**config.mk**
```make
export PLATFORM = ihp-sg13g2
export DESIGN_NAME = cpu_controller_flat
export DESIGN_NICKNAME = d
export VERILOG_FILES = /design/src/rtl/cpu_pkg.sv /design/src/rtl/cpu_controller_if.sv /design/src/rtl/cpu_controller_counter.sv /design/src/rtl/cpu_controller.sv /design/src/flat_wrapper.sv
export SDC_FILE = /design/constraint.sdc
export NUM_CORES = 1
export LEC_CHECK = 0
export ABC_AREA = 0
export BUFFER_PORTS_ARGS = -buffer_cell sg13g2_buf_2
export CORE_AREA = 24 24 98 101
export DETAILED_ROUTE_END_ITERATION = 8
export DIE_AREA = 0 0 122 125
export PLACE_DENSITY = 0.77
export SYNTH_ARGS = -nofsm -noshare
export SYNTH_HDL_FRONTEND = slang
export SYNTH_SLANG_ARGS = --single-unit
```
**constraint.sdc**
```tcl
create_clock -name clk -period 2.1 [get_ports clk]
set_input_delay 0.21 -clock clk [delete_from_list [all_inputs] [get_ports clk]]
set_output_delay 0.21 -clock clk [all_outputs]
set_load 0.03 [all_outputs]
```
**src/rtl/cpu_pkg.sv**
```systemverilog
// Shared definitions for the VeriRisc instruction sequencer: opcodes,
// sequencer state encoding, the control-bundle struct and the ALU-op decode.
package cpu_pkg;

    localparam logic [2:0] OP_HLT = 3'd0;
    localparam logic [2:0] OP_SKZ = 3'd1;
    localparam logic [2:0] OP_ADD = 3'd2;
    localparam logic [2:0] OP_AND = 3'd3;
    localparam logic [2:0] OP_XOR = 3'd4;
    localparam logic [2:0] OP_LDA = 3'd5;
    localparam logic [2:0] OP_STO = 3'd6;
    localparam logic [2:0] OP_JMP = 3'd7;

    // The low three bits of the eight working states equal the phase index.
    typedef enum logic [3:0] {
        ST_INST_ADDR  = 4'd0,
        ST_INST_FETCH = 4'd1,
        ST_INST_LOAD  = 4'd2,
        ST_IDLE       = 4'd3,
        ST_OP_ADDR    = 4'd4,
        ST_OP_FETCH   = 4'd5,
        ST_ALU_OP     = 4'd6,
        ST_STORE      = 4'd7,
        ST_HALTED     = 4'd8
    } cpu_state_t;

    typedef struct packed {
        logic sel;
        logic rd;
        logic ld_ir;
        logic inc_pc;
        logic ld_pc;
        logic ld_ac;
        logic wr;
        logic data_e;
        logic halt;
    } cpu_ctrl_t;

    // Opcodes that read an operand from memory and load the accumulator.
    function automatic logic is_aluop(input logic [2:0] op);
        return (op == OP_ADD) || (op == OP_AND) || (op == OP_XOR) || (op == OP_LDA);
    endfunction

endpackage

```
**src/rtl/cpu_controller_if.sv**
```systemverilog
// Signal bundle between the sequencer and the CPU datapath.
// There is no valid/ready handshake here: every control is a level that is
// valid for the whole cycle in which the sequencer asserts it, and opcode/zero/run
// are plain levels sampled by the sequencer every cycle.
interface cpu_controller_if #(
    parameter int CNT_WIDTH = 16
);
    import cpu_pkg::*;

    logic [2:0]           opcode;
    logic                 zero;
    logic                 run;
    logic                 sel;
    logic                 rd;
    logic                 ld_ir;
    logic                 inc_pc;
    logic                 ld_pc;
    logic                 ld_ac;
    logic                 wr;
    logic                 data_e;
    logic                 halt;
    logic [2:0]           phase;
    logic [CNT_WIDTH-1:0] instr_cnt;
    cpu_state_t           dbg_state;

    // Sequencer side.
    modport master (
        input  opcode, zero, run,
        output sel, rd, ld_ir, inc_pc, ld_pc, ld_ac, wr, data_e, halt,
        output phase, instr_cnt, dbg_state
    );

    // Datapath side.
    modport slave (
        output opcode, zero, run,
        input  sel, rd, ld_ir, inc_pc, ld_pc, ld_ac, wr, data_e, halt,
        input  phase, instr_cnt, dbg_state
    );

endinterface

```
**src/rtl/cpu_controller_counter.sv**
```systemverilog
// Generic loadable up-counter with synchronous active-high reset; load wins
// over enable, count wraps modulo 2^WIDTH.
module cpu_controller_counter #(
    parameter int WIDTH = 16
) (
    input  logic             clk,
    input  logic             rst,
    input  logic             i_load,
    input  logic [WIDTH-1:0] i_cnt_in,
    input  logic             i_enab,
    output logic [WIDTH-1:0] o_cnt
);

    logic [WIDTH-1:0] r_cnt;

    // Count register: reset, then load, then increment.
    always_ff @(posedge clk) begin
        if (rst) begin
            r_cnt <= '0;
        end else if (i_load) begin
            r_cnt <= i_cnt_in;
        end else if (i_enab) begin
            r_cnt <= r_cnt + 1'b1;
        end
    end

    assign o_cnt = r_cnt;

endmodule

```
**src/rtl/cpu_controller.sv**
```systemverilog
// VeriRisc instruction sequencer: eight phases per instruction plus HALTED.
// Controls are decoded combinationally from the registered state and the
// live opcode/zero inputs; a retire strobe advances the instruction counter.
module cpu_controller
    import cpu_pkg::*;
#(
    parameter int CNT_WIDTH = 16
) (
    input  logic             clk,
    input  logic             rst,
    cpu_controller_if.master bus
);

    cpu_state_t r_state;
    cpu_state_t w_next_state;
    cpu_ctrl_t  w_ctrl;
    logic       w_is_hlt;
    logic       w_aluop;
    logic       w_retire;

    assign w_is_hlt = (bus.opcode == OP_HLT);
    assign w_aluop  = is_aluop(bus.opcode);

    // State register; reset overrides everything, including HALTED.
    always_ff @(posedge clk) begin
        if (rst) begin
            r_state <= ST_INST_ADDR;
        end else begin
            r_state <= w_next_state;
        end
    end

    // Next-state: linear walk through the phases, HLT diverts to HALTED.
    always_comb begin
        w_next_state = r_state;
        case (r_state)
            ST_INST_ADDR:  w_next_state = ST_INST_FETCH;
            ST_INST_FETCH: w_next_state = ST_INST_LOAD;
            ST_INST_LOAD:  w_next_state = ST_IDLE;
            ST_IDLE:       w_next_state = ST_OP_ADDR;
            ST_OP_ADDR:    w_next_state = w_is_hlt ? ST_HALTED : ST_OP_FETCH;
            ST_OP_FETCH:   w_next_state = ST_ALU_OP;
            ST_ALU_OP:     w_next_state = ST_STORE;
            ST_STORE:      w_next_state = ST_INST_ADDR;
            ST_HALTED:     w_next_state = bus.run ? ST_INST_ADDR : ST_HALTED;
            default:       w_next_state = ST_INST_ADDR;
        endcase
    end

    // Output decode; every control not named in a state stays low.
    always_comb begin
        w_ctrl = '0;
        case (r_state)
            ST_INST_ADDR: begin
                w_ctrl.sel = 1'b1;
            end
            ST_INST_FETCH: begin
                w_ctrl.sel = 1'b1;
                w_ctrl.rd  = 1'b1;
            end
            ST_INST_LOAD, ST_IDLE: begin
                w_ctrl.sel   = 1'b1;
                w_ctrl.rd    = 1'b1;
                w_ctrl.ld_ir = 1'b1;
            end
            ST_OP_ADDR: begin
                w_ctrl.inc_pc = 1'b1;
                w_ctrl.halt   = w_is_hlt;
            end
            ST_OP_FETCH: begin
                w_ctrl.rd = w_aluop;
            end
            ST_ALU_OP: begin
                w_ctrl.rd     = w_aluop;
                w_ctrl.inc_pc = (bus.opcode == OP_SKZ) && bus.zero;
                w_ctrl.ld_pc  = (bus.opcode == OP_JMP);
                w_ctrl.data_e = (bus.opcode == OP_STO);
            end
            ST_STORE: begin
                // JMP raises both inc_pc and ld_pc; the PC resolves it as a load.
                w_ctrl.rd     = w_aluop;
                w_ctrl.ld_ac  = w_aluop;
                w_ctrl.inc_pc = (bus.opcode == OP_JMP);
                w_ctrl.ld_pc  = (bus.opcode == OP_JMP);
                w_ctrl.wr     = (bus.opcode == OP_STO);
                w_ctrl.data_e = (bus.opcode == OP_STO);
            end
            ST_HALTED: begin
                w_ctrl.halt = 1'b1;
            end
            default: begin
                w_ctrl = '0;
            end
        endcase
    end

    // An instruction retires on leaving STORE or on halting from OP_ADDR.
    assign w_retire = (r_state == ST_STORE) || ((r_state == ST_OP_ADDR) && w_is_hlt);

    cpu_controller_counter #(
        .WIDTH (CNT_WIDTH)
    ) u_instr_cnt (
        .clk      (clk),
        .rst      (rst),
        .i_load   (1'b0),
        .i_cnt_in ({CNT_WIDTH{1'b0}}),
        .i_enab   (w_retire),
        .o_cnt    (bus.instr_cnt)
    );

    assign bus.sel       = w_ctrl.sel;
    assign bus.rd        = w_ctrl.rd;
    assign bus.ld_ir     = w_ctrl.ld_ir;
    assign bus.inc_pc    = w_ctrl.inc_pc;
    assign bus.ld_pc     = w_ctrl.ld_pc;
    assign bus.ld_ac     = w_ctrl.ld_ac;
    assign bus.wr        = w_ctrl.wr;
    assign bus.data_e    = w_ctrl.data_e;
    assign bus.halt      = w_ctrl.halt;
    assign bus.phase     = (r_state == ST_HALTED) ? 3'd7 : r_state[2:0];
    assign bus.dbg_state = r_state;

endmodule

```
**src/flat_wrapper.sv**
```systemverilog
// flat-port wrapper written by rule: the top's interface ports become plain ports
module cpu_controller_flat import cpu_pkg::*;
#(
    parameter int CNT_WIDTH = 16
)
  (clk, rst, bus_opcode, bus_zero, bus_run, bus_sel, bus_rd, bus_ld_ir, bus_inc_pc, bus_ld_pc, bus_ld_ac, bus_wr, bus_data_e, bus_halt, bus_phase, bus_instr_cnt, bus_dbg_state);
  cpu_controller_if #(.CNT_WIDTH(CNT_WIDTH)) bus_i ();
  input  logic clk;
  input  logic rst;
  input wire logic [$bits(bus_i.opcode)-1:0] bus_opcode;
  input wire logic [$bits(bus_i.zero)-1:0] bus_zero;
  input wire logic [$bits(bus_i.run)-1:0] bus_run;
  output wire logic [$bits(bus_i.sel)-1:0] bus_sel;
  output wire logic [$bits(bus_i.rd)-1:0] bus_rd;
  output wire logic [$bits(bus_i.ld_ir)-1:0] bus_ld_ir;
  output wire logic [$bits(bus_i.inc_pc)-1:0] bus_inc_pc;
  output wire logic [$bits(bus_i.ld_pc)-1:0] bus_ld_pc;
  output wire logic [$bits(bus_i.ld_ac)-1:0] bus_ld_ac;
  output wire logic [$bits(bus_i.wr)-1:0] bus_wr;
  output wire logic [$bits(bus_i.data_e)-1:0] bus_data_e;
  output wire logic [$bits(bus_i.halt)-1:0] bus_halt;
  output wire logic [$bits(bus_i.phase)-1:0] bus_phase;
  output wire logic [$bits(bus_i.instr_cnt)-1:0] bus_instr_cnt;
  output wire logic [$bits(bus_i.dbg_state)-1:0] bus_dbg_state;
  assign bus_i.opcode = bus_opcode;
  assign bus_i.zero = bus_zero;
  assign bus_i.run = bus_run;
  assign bus_sel = bus_i.sel;
  assign bus_rd = bus_i.rd;
  assign bus_ld_ir = bus_i.ld_ir;
  assign bus_inc_pc = bus_i.inc_pc;
  assign bus_ld_pc = bus_i.ld_pc;
  assign bus_ld_ac = bus_i.ld_ac;
  assign bus_wr = bus_i.wr;
  assign bus_data_e = bus_i.data_e;
  assign bus_halt = bus_i.halt;
  assign bus_phase = bus_i.phase;
  assign bus_instr_cnt = bus_i.instr_cnt;
  assign bus_dbg_state = bus_i.dbg_state;
  cpu_controller #(.CNT_WIDTH(CNT_WIDTH)) u_core (.clk(clk), .rst(rst), .bus(bus_i));
endmodule
```
Word level (Yosys, flattened, before mapping)
Index checks and enable logic that the tools add are counted.
{"block": "word_totals", "wordCells": 43, "mem_bits_ro": 0, "register_bits": 20, "mem_count": 0, "inputBits": 7, "latchBits": 0, "mem_bits_rw": 0}
{"block": "op_classes", "eq_ne": 15, "addsub": 1, "multipliers": 0, "n_bitwise": 0, "div_mod_pow": 0, "reduce_logical": 13, "shifts": 0, "muxes": 12, "magnitude_cmp": 0}
{"cell": "$pmux W4 S8", "n": 1}
{"cell": "$add A16 B1 Y16 const B", "n": 1}
{"cell": "$eq A4 B3 Y1 const B", "n": 4}
{"cell": "$eq A3 B3 Y1 const B", "n": 4}
{"cell": "$eq A4 B2 Y1 const B", "n": 2}
{"cell": "$mux W4", "n": 2}
{"cell": "$eq A3 B2 Y1 const B", "n": 2}
{"cell": "$reduce_or A3 Y1", "n": 2}
{"cell": "$eq A4 B1 Y1 const B", "n": 1}
{"cell": "$eq A4 B4 Y1 const B", "n": 1}
{"cell": "$logic_not A4 Y1", "n": 1}
{"cell": "$logic_or A1 B1 Y1", "n": 4}
{"cell": "$mux W1", "n": 4}
{"cell": "$pmux W1 S2", "n": 2}
{"cell": "$reduce_or A2 Y1", "n": 2}
{"cell": "$reduce_or A4 Y1", "n": 1}
{"cell": "$eq A3 B1 Y1 const B", "n": 1}
{"cell": "$logic_not A3 Y1", "n": 1}
{"cell": "$mux W3", "n": 1}
{"cell": "$pmux W1 S3", "n": 1}
{"cell": "$logic_and A1 B1 Y1", "n": 2}
{"cell": "$mux W2", "n": 1}

Longest topological paths before layout
Gate-level depths: netlist of run 1.
{"block": "logic_depth", "depth_word": 5, "mapped_depth": 7}

Hierarchy
Synthesis of run 1 repeated with hierarchy kept, for this count alone.
{"block": "hier_totals", "hier_cells": 157, "area_unflattened_um2": 2391.3}
{"mod": "cpu_controller_counter", "seq_area_each_um2": 783.8, "cells_per_inst": 104, "area_each_um2": 1672.9, "n_inst": 1}
{"mod": "cpu_controller", "seq_area_each_um2": 196.0, "cells_per_inst": 53, "area_each_um2": 718.5, "n_inst": 1}

Least setup slack after synthesis of run 1
OpenSTA, ideal clock, no wires.
{"block": "synth_path", "path_type": "reg2reg", "start": "register u_core.r_state[2], in the netlist u_core.bus.dbg_state[2]", "end": "register u_core.u_instr_cnt.r_cnt[5], in the netlist u_core.u_instr_cnt.o_cnt[5]", "setup_ps": 122, "setup_slack_ps": 898, "stages_incl_launch_ff": 8, "path_buffers": 3, "t_arrival_ps": 1080, "t_required_ps": 1978, "path_cell_list": "dfrbpq_1 buf_8 nor2b_2 nand4_1 buf_4 buf_16 a21oi_2 mux2_1"}
{"block": "synth_between", "elab_chain_len": 3}
{"item": "start, declared", "line_no": "cpu_controller.sv:14", "rtl": "cpu_state_t r_state;"}
{"item": "start signal, assigned", "line_no": "cpu_controller.sv:29", "rtl": "r_state <= w_next_state;"}
{"item": "$eq A4 B3 Y1", "line_no": "cpu_controller.sv:98", "rtl": "assign w_retire = (r_state == ST_STORE) || ((r_state == ST_OP_ADDR) && w_is_hlt);"}
{"item": "$logic_and A1 B1 Y1", "line_no": "cpu_controller.sv:98"}
{"item": "$logic_or A1 B1 Y1 *", "line_no": "cpu_controller.sv:98"}
{"item": "end signal, assigned", "line_no": "cpu_controller_counter.sv:21", "rtl": "r_cnt <= i_cnt_in;"}
{"item": "end signal, assigned", "line_no": "cpu_controller_counter.sv:23", "rtl": "r_cnt <= r_cnt + 1'b1;"}
{"item": "end, declared", "line_no": "cpu_controller_counter.sv:14", "rtl": "logic [WIDTH-1:0] r_cnt;"}
Mark *: on every way between the ends. The rest lies on a longest branch, timed or not.
A chain may end at the register's enable or synchronous reset.

Worst setup path in the final report of run 1
{"block": "layout_path", "start": "register u_core.r_state[1], in the netlist u_core.bus.dbg_state[1]", "end": "register u_core.u_instr_cnt.r_cnt[4], in the netlist u_core.u_instr_cnt.o_cnt[4]"}
The elaborated chain is that of the path after synthesis.

==> metrics.yaml, run 1 <==
seq_area_frac_synth_pct: 36.8
area_growth_pct: 15.2
ir_worst_vdd_v: 0.00144
synthTopCellsByArea: "dfrbpq_1 (37%), mux2_1 (10%), nor2_1 (5.5%)"
endpoint: "u_core.u_instr_cnt.o_cnt[4]"
drv_cap: 0
io_buffers: 38
dp_hpwl_microns: 4100
synth.cell_area_sq_um: 2660
final-max-slew-violation-count: 0
routed_wl_microns: 5070
hold_buffers: 0
die_x_microns: 122
leakage_uw: 0.151
cp.depth: 5
core-area_sq_um: 5310
synth_top_cells_by_count: "dfrbpq_1 (20), nor2_1 (20), mux2_1 (15), nor2b_1 (15), a21oi_1 (12)"
fin_setup_tns_ns: 0
r2r_start: "u_core.bus.dbg_state[1]"
start_util_pct: 50.1
post_synth_num_cell_types: 29
detailedRoute.firstIterationViolations: 102
final-seq-area_sq_um: 980
critPathMaxStageDelay_ns: 0.41
ff2ff_path_depth: 5
cts_tree: "done"
final.setup.worst_slack_ns: 0.589
ios: 39
crit_buf_inv: 1
cts_buffers: 5
antenna_found_initial: 0
grt_overflow_total: 0
htree_levels: 2
layout.nets: 240
cp_max_fo: 8
nFillCells: 310
arrival_ns: 1.59
tightest_slew_ns: 0.416
rows: 19
root_buffer: "buf_4"
worst_setup_path_start_kind: "register"
clkLatencyLatePin_ns: 0.19
synthCells: 169
multi_input_comb_area_sq_um: 1380
drv_fanout: 0
yosys_warnings: 1
route.detailed.drc: 0
p_per_area_nw_per_um2: 253
crit_chain: "nor4_2 -> nand4_1 -> buf_1 -> a21oi_2 -> mux2_1"
startpoint: "u_core.bus.dbg_state[1]"
timing.final.crit_share_pct: 72.0
post_dp_cell_area_sq_um: 2990
route.antenna.remaining_nets: 0
drive_gt1_share_pct: 22.9
critical_path_class: "reg -> reg"
grt_pass1_wl_microns: 7800
syn_avg_cell_area_sq_um: 15.7
clock.fmax_mhz: 662
clock_path_buffers: 2
dieHeight_microns: 125
yosysTopAreaCellShare_pct: 36.8
synth-seq-cells: 20
grt_pass1_vias: 1250
synth_top_cell_by_area: "dfrbpq_1"
dieArea_sq_um: 15300
final_core_util_pct: 57.8
cts_setup_buffers: 0
diodes: 0
outcome: "finished clean"
clock_skew_ns: 0.00593
rr_endpoint: "u_core.u_instr_cnt.o_cnt[4]"
synth_top_flop_cell: "dfrbpq_1"
gp_congestion: 0.540
layout_min_cycle_time_ns: 1.51
slowest_stage: "nand4_1"
wl_per_cell_microns: 22.0
fin_area_sq_um: 3070
grt_usage_pct: 4.66
total_power_uw: 777
vias: 1287
viasPerCell: 5.57
place_ws_ns: 0.579
tap-cell-count: 0
final-setup-viol-count: 0
cts_resized: 0
holdCritPathClass: "in -> reg"
rrSetupSlack_ns: 0.59
crit_family: "simple AND/OR/NAND/NOR gates"
hold_viol: 0
rsz0062_at_grt: "false"
critPathCaptureType: "register"
firstDrtPassIters: 4
cts.sinks: 20
crit_required_ns: 2.18
path_clk_slew_ns: 0.04
max_slew_margin_pct: 83.4
grt_max_degree: 9
stage by stage:
step / std cells / hold slack, ns
finish: 231 / 0.225
global route: 231 / 0.241
CTS: 231 / 0.218
detailed placement: 226 / 0.377
global placement: 226 / 0.364
floorplan: 188 / 0.336
layout by cell type (no fill, tap or decap), drive strengths merged, types with 5 or more instances in the layout:
cell type  synthesis  routed
nand2              5       5
mux2              15      15
dfrbpq            20      20
buf               15      58
nor2              20      20
nand4             11      11
tiehi              1      20
and2               5       5
a21oi             20      20
inv                7       7
nor3               7       7
nor2b             16      16
flip-flops by register name (all words and copies together), names as in the netlist:
| signal | count |
|---|---|
| u_core.u_instr_cnt.o_cnt | 16 |
| u_core.bus.dbg_state | 4 |
metal layers:
layer	global-route usage [%]	vias to the layer above	routed length [microns]
Metal4	0	0	48
Metal1	-	702	-
Metal3	7.16	10	2270
Metal5	0	-	0
Metal2	11.9	575	2750
how the worst min path moves through the flow:
stage | endpoint | from | cells past startpoint | slack, ns
floorplan | u_core.bus.dbg_state[3] | bus_run | 3 | 0.34
global placement | u_core.u_instr_cnt.o_cnt[15] | u_core.u_instr_cnt.o_cnt[15] | 2 | 0.36
detailed placement | u_core.u_instr_cnt.o_cnt[15] | u_core.u_instr_cnt.o_cnt[15] | 2 | 0.38
CTS | u_core.bus.dbg_state[3] | bus_run | 4 | 0.22
global route | u_core.bus.dbg_state[3] | bus_run | 4 | 0.24
finish | u_core.bus.dbg_state[3] | bus_run | 4 | 0.22
cell families (layout without fill, tap and decap cells):
| kind of cell | count (synthesis) | after routing | synth area share [%] |
|---|---|---|---|
| muxes | 15 | 15 | 10.2 |
| DFF | 20 | 20 | 36.8 |
| xor gates and xnor gates | 3 | 3 | 1.64 |
| AOI/OAI and AO/OA | 26 | 26 | 11.0 |
| and+or+nand+nor | 82 | 82 | 28.9 |
| buffers and inverters | 22 | 65 | 11.2 |
| other | 1 | 20 | 0.273 |
tightest hold or removal path, stage by stage:
cell,delay [ns]
buf_2,0.05
nor2_1,0.03
a21oi_1,0.05
nor3_1,0.04
layout make-up:
| type | count | area share [%] |
|---|---|---|
| clock buffers | 5 | 2.37 |
| flip-flops and latches | 20 | 32.0 |
| repair buffers | 53 | 14.8 |
| inverters | 7 | 1.24 |
| multi-input cells | 126 | 44.9 |
| tie cells | 20 | 4.73 |
power by group:
group          total, uW  internal, uW  switching, uW
Combinational       79.5          26.5           53.0
Clock                172          87.5           84.2
Sequential           526           520           5.17
No activity file was read; power rests on OpenSTA's default activity.
==> run 2: changes to the inputs <==
Clock period 2.1 ns to 1.4 ns, I/O delays scaled along.
==> metrics.yaml, run 2 (synthesis gave the netlist of run 1 again) <==
route.metal4.wl_microns: 42  # was 48 microns
layout_min_cycle_time_ns: 1.24
clock.fmax_mhz: 805
max_slew_margin_pct: 91.0  # was 83.4%
routed_wl_microns: 4950  # was 5070 microns
outcome: "finished clean"  # unchanged
antenna_found_initial: 0  # unchanged
ios: 39  # unchanged
clock_skew_ns: 0.00452  # was 0.00593 ns
crit_family: "buffers and inverters"  # was simple AND/OR/NAND/NOR gates
dieHeight_microns: 125  # unchanged
leakage_uw: 0.148  # was 0.151 uW
cts_resized: 0  # unchanged
cts.sinks: 20  # unchanged
p_per_area_nw_per_um2: 378  # was 253 nW/um^2
drive_gt1_share_pct: 23.2  # was 22.9%
r2r_start: "u_core.bus.dbg_state[2]"  # was u_core.bus.dbg_state[1]
critical_path_class: "reg -> out"  # was reg -> reg
hold_buffers: 0  # unchanged
cts_tree: "done"  # unchanged
ir_worst_vdd_v: 0.00394  # was 0.00144 V
largest_reg_flops: 16  # unchanged
wl_metal3_microns: 2200  # was 2270 microns
crit_required_ns: 1.26  # was 2.18 ns
final-max-slew-violation-count: 0  # unchanged
critPathMaxStageDelay_ns: 0.19  # was 0.41 ns
drv_cap: 0  # unchanged
metal2_length_microns: 2710  # was 2750 microns
die_x_microns: 122  # unchanged
hold_end: "u_core.bus.dbg_state[3]"  # unchanged
total_power_uw: 1160  # was 777 uW
diodes: 0  # unchanged
dieArea_sq_um: 15300  # unchanged
tap-cell-count: 0  # unchanged
crit_buf_inv: 3  # was 1
fin_setup_tns_ns: 0  # unchanged
rsz0062_at_grt: "false"  # unchanged
firstDrtPassIters: 4  # unchanged
hold_start: "bus_run"  # unchanged
area_growth_pct: 15.8  # was 15.2%
detailedRoute.firstIterationViolations: 69  # was 102
cts_setup_buffers: 0  # unchanged
hold_slack_ns: 0.146  # was 0.225 ns
arrival_ns: 1.10  # was 1.59 ns
start_util_pct: 50.1  # unchanged
grt_usage_pct: 4.65  # was 4.66%
tightest_slew_ns: 0.226  # was 0.416 ns
cp_common_cell: "buf_1"
wl_per_cell_microns: 21.2  # was 22.0 microns
holdCritPathClass: "in -> reg"  # unchanged
clock_path_buffers: 2  # unchanged
combPwrFrac_pct: 10.8  # was 10.2%
layout.nets: 242  # was 240
switching_share_pct: 18.2  # was 18.3%
critPathCaptureType: "primary output"  # was register
dp.cells: 228  # was 226
root_buffer: "buf_4"  # unchanged
mostFrequentLayoutCells: "buf_2 (39), nor2_1 (20), dfrbpq_1 (20), tiehi (20), buf_1 (16)"  # was buf_2 (38), nor2_1 (20), dfrbpq_1 (20), tiehi (20)
rrSetupSlack_ns: 0.21  # was 0.59 ns
vias: 1263  # was 1287
htree_levels: 2  # unchanged
ff2ff_path_depth: 6  # was 5
hold_depth: 4  # unchanged
fin_cells: 233  # was 231
hold_viol: 0  # unchanged
final_common_cell: "buf_2"  # unchanged
route.detailed.drc: 0  # unchanged
p_sw_uw: 211  # was 142 uW
io_buffers: 38  # unchanged
cts_buffers: 5  # unchanged
final-setup-viol-count: 0  # unchanged
clkLatencyLatePin_ns: 0.19  # about the same
final_core_util_pct: 58.1  # was 57.8%
crit_chain: "buf_1 -> buf_1 -> nand2_1 -> nor3_1 -> buf_2"  # was nor4_2 -> nand4_1 -> buf_1 -> a21oi_2 -> mux2_1
cp_max_fo: 6  # was 8
worst_setup_path_start_kind: "register"  # unchanged
route.antenna.remaining_nets: 0  # unchanged
drv_fanout: 0  # unchanged
timing.final.crit_share_pct: 88.7
grt_overflow_total: 0  # unchanged
path_clk_slew_ns: 0.04  # about the same
grt_pass1_vias: 1291  # was 1250
internal_power_uw: 953  # was 634 uW
p_clk_share_pct: 21.9  # was 22.1%
grt_pass1_wl_microns: 7990  # was 7800 microns
dp_hpwl_microns: 4050  # was 4100 microns
gp_congestion: 0.537  # was 0.540
viasPerCell: 5.42  # was 5.57
power_frac_seq_pct: 67.3  # was 67.7%
core-area_sq_um: 5310  # unchanged
rows: 19  # unchanged
slowest_stage: "dfrbpq_1"  # was nand4_1
rr_endpoint: "u_core.u_instr_cnt.o_cnt[1]"  # was u_core.u_instr_cnt.o_cnt[4]
grt_max_degree: 9  # unchanged
[run 2: cell count changes in the layout (fill, tap and decap cells not counted)]
cell	delta
buf_2	+1
buf_1	+1
[run 2: how the worst max path moves through the flow]
stage                                  from  slack (ns)                           end  cells past startpoint
finish              u_core.bus.dbg_state[1]        0.16                     bus_ld_ac                      5
global route        u_core.bus.dbg_state[1]        0.02                     bus_ld_ac                      5
CTS                 u_core.bus.dbg_state[1]        0.15                     bus_ld_ac                      5
detailed placement            bus_opcode[2]        0.20  u_core.u_instr_cnt.o_cnt[11]                      6
global placement              bus_opcode[2]        0.22   u_core.u_instr_cnt.o_cnt[3]                      6
floorplan           u_core.bus.dbg_state[2]        0.20   u_core.u_instr_cnt.o_cnt[5]                      7
[run 2: cell type report]
type	instances	area (sq um)
fillers	315	2230
multi-input cells	126	1380
repair buffers	55	470
inverters	7	38.1
tie cells	20	145
flip-flops and latches	20	980
clock buffers	5	72.6
[run 2: power groups by stage]
| stage | clock (uW) | combinational [uW] | sequential [uW] |
|---|---|---|---|
| after global routing | 285 | 139 | 784 |
| after global placement | 0 | 123 | 793 |
| final | 255 | 125 | 784 |
| after CTS | 265 | 125 | 784 |
| after detailed placement | 0 | 125 | 794 |
| after floorplan | 0 | 88.7 | 801 |
[run 2: per-layer routing]
metal	GRT usage, %	vias to the layer above	share of wire (%)
Metal3	7.04	9	44
Metal1	-	710	-
Metal2	12.1	544	55
Metal4	0	0	0.85
Metal5	0	-	0
[run 2: worst min-delay path, cell delays in order]
cell	delay [ns]
buf_2	0.05
nor2_1	0.03
a21oi_1	0.04
nor3_1	0.03
[run 2: stage by stage]
stage | setup WS [ns] | instance area [sq um]
after floorplan | 0.198 | 2800
after global placement | 0.216 | 3010
after detailed placement | 0.200 | 3010
after CTS | 0.154 | 3080
after global routing | 0.0242 | 3080
final | 0.158 | 3080
==> run 3: changes to the inputs <==
Settings changed: CTS_CLUSTER_SIZE set to 5, MAX_ROUTING_LAYER set to Metal4, PLACE_DENSITY 0.77 to 0.8.
Clock period 1.4 ns to 1.12 ns, I/O delays scaled along.
==> metrics.yaml, run 3 (synthesis gave the netlist of run 1 again) <==
r2r_start: "u_core.bus.dbg_state[2]"  # unchanged
leakage_uw: 0.141  # was 0.148 uW
worst_setup_path_start_kind: "register"  # unchanged
diodes: 0  # unchanged
grt_overflow_total: 0  # unchanged
grt_pass1_vias: 1397  # was 1291
gp_congestion: 0.667  # was 0.537
io_buffers: 38  # unchanged
crit_family: "buffers and inverters"  # unchanged
tightest_slew_ns: 0.212  # was 0.226 ns
crit_buf_inv: 2  # was 3
cts.sinks: 20  # unchanged
mostFrequentLayoutCells: "buf_2 (39), buf_1 (23), tiehi (20)"  # was buf_2 (39), nor2_1 (20), dfrbpq_1 (20), tiehi (20), buf_1 (16)
drv_cap: 0  # unchanged
core-area_sq_um: 5310  # unchanged
critPathMaxStageDelay_ns: 0.23  # was 0.19 ns
firstDrtPassIters: 4  # unchanged
layout_min_cycle_time_ns: 1.09
route.detailed.drc: 0  # unchanged
dieArea_sq_um: 15300  # unchanged
dp_hpwl_microns: 4220  # was 4050 microns
ios: 39  # unchanged
route.antenna.remaining_nets: 0  # unchanged
crit_chain: "buf_2 -> nand4_1 -> a21oi_1 -> buf_2"  # was buf_1 -> buf_1 -> nand2_1 -> nor3_1 -> buf_2
htree_levels: 2  # unchanged
vias: 1362  # was 1263
ir_worst_vdd_v: 0.00511  # was 0.00394 V
critPathCaptureType: "primary output"  # unchanged
grt_usage_pct: 6.60  # was 4.65%
final-setup-viol-count: 0  # unchanged
total_power_uw: 1510  # was 1160 uW
hold_start: "bus_run"  # unchanged
cts_tree: "done"  # unchanged
final.setup.worst_slack_ns: 0.0282  # was 0.158 ns
holdCritPathClass: "in -> reg"  # unchanged
path_clk_slew_ns: 0.04  # about the same
timing.final.crit_share_pct: 97.5
drv_fanout: 0  # unchanged
dieHeight_microns: 125  # unchanged
clock.fmax_mhz: 916
start_util_pct: 50.1  # unchanged
viasPerCell: 5.47  # was 5.42
max_slew_margin_pct: 91.5  # was 91.0%
drive_gt1_share_pct: 28.1  # was 23.2%
tap-cell-count: 0  # unchanged
arrival_ns: 0.98  # was 1.10 ns
final_common_cell: "buf_2"  # unchanged
routed_wl_microns: 5360  # was 4950 microns
detailedRoute.firstIterationViolations: 60  # was 69
place_ws_ns: 0.00371  # was 0.200 ns
root_buffer: "buf_4"  # unchanged
cts_buffers: 5  # unchanged
startpoint: "u_core.bus.dbg_state[0]"  # was u_core.bus.dbg_state[1]
largest_reg_flops: 16  # unchanged
cp_max_fo: 8  # was 6
grt_pass1_wl_microns: 8220  # was 7990 microns
slowest_stage: "dfrbpq_1"  # unchanged
hold_buffers: 0  # unchanged
antenna_found_initial: 0  # unchanged
die_x_microns: 122  # unchanged
layout.nets: 256  # was 242
clock_skew_ns: 0.00468  # was 0.00452 ns
clkLatencyLatePin_ns: 0.19  # about the same
grt_max_degree: 9  # unchanged
p_per_area_nw_per_um2: 455  # was 378 nW/um^2
final-max-slew-violation-count: 0  # unchanged
cp_common_cell: "buf_2"  # was buf_1
wl_per_cell_microns: 21.5  # was 21.2 microns
hold_viol: 0  # unchanged
clock_path_buffers: 2  # unchanged
area_growth_pct: 25.1  # was 15.8%
outcome: "finished clean"  # unchanged
critical_path_class: "reg -> out"  # unchanged
nFillCells: 286  # was 315
crit_required_ns: 1.01  # was 1.26 ns
rows: 19  # unchanged
[run 3: per-stage QoR]
step	cells	area (sq um)	utilization (%)	hold slack [ns]	setup TNS [ns]
after floorplan	188	2830	-	0.238	-0.0296
after global placement	240	3130	59.0	0.309	0
after detailed placement	240	3130	59.0	0.316	0
after CTS	247	3230	60.9	0.117	0
after global routing	249	3330	62.7	0.146	-0.108
final	249	3330	62.7	0.127	0
[run 3: layout make-up]
| type | count | area (sq um) | area share [%] |
|---|---|---|---|
| multi-input combinational | 126 | 1400 | 42.1 |
| timing repair buffer | 69 | 673 | 20.2 |
| tie | 20 | 145 | 4.36 |
| sequential | 20 | 983 | 29.5 |
| inverter | 7 | 38.1 | 1.14 |
| clock buffer | 7 | 87.1 | 2.62 |
[run 3: worst paths after layout]
path / end / cells past startpoint / slack [ns]
hold / removal: u_core.bus.dbg_state[3] / 4 / 0.13
setup reg to reg: u_core.u_instr_cnt.o_cnt[11] / 5 / 0.05
setup / recovery: bus_inc_pc / 4 / 0.03
hold reg to reg: u_core.u_instr_cnt.o_cnt[15] / 2 / 0.38
[run 3: layer usage]
metal	wire, microns	vias to the layer above	GRT usage, %
Metal2	2860	594	11.7
Metal4	123	0	0
Metal5	0	-	-
Metal3	2380	31	7.79
Metal1	-	737	-
[run 3: where the power goes]
group | switching, uW | internal, uW
Combinational | 114 | 71.2
Clock | 163 | 184
Sequential | 5.65 | 977
Total | 282 | 1230
[run 3: what timing repair did]
item,in CTS,in global routing
setup buffers,0,3
setup endpoints to repair,11,21
resized for setup,6,11
pin swaps,1,4
[run 3: worst register-to-register path, delay by kind of cell, from the launching register on]
family                 cells  stage delay, ns
AND/OR/NAND/NOR            2            0.34
flip-flops                 1            0.20
multiplexers               1            0.17
buffers and inverters      1            0.15
AO/OA/AOI/OAI              1            0.10
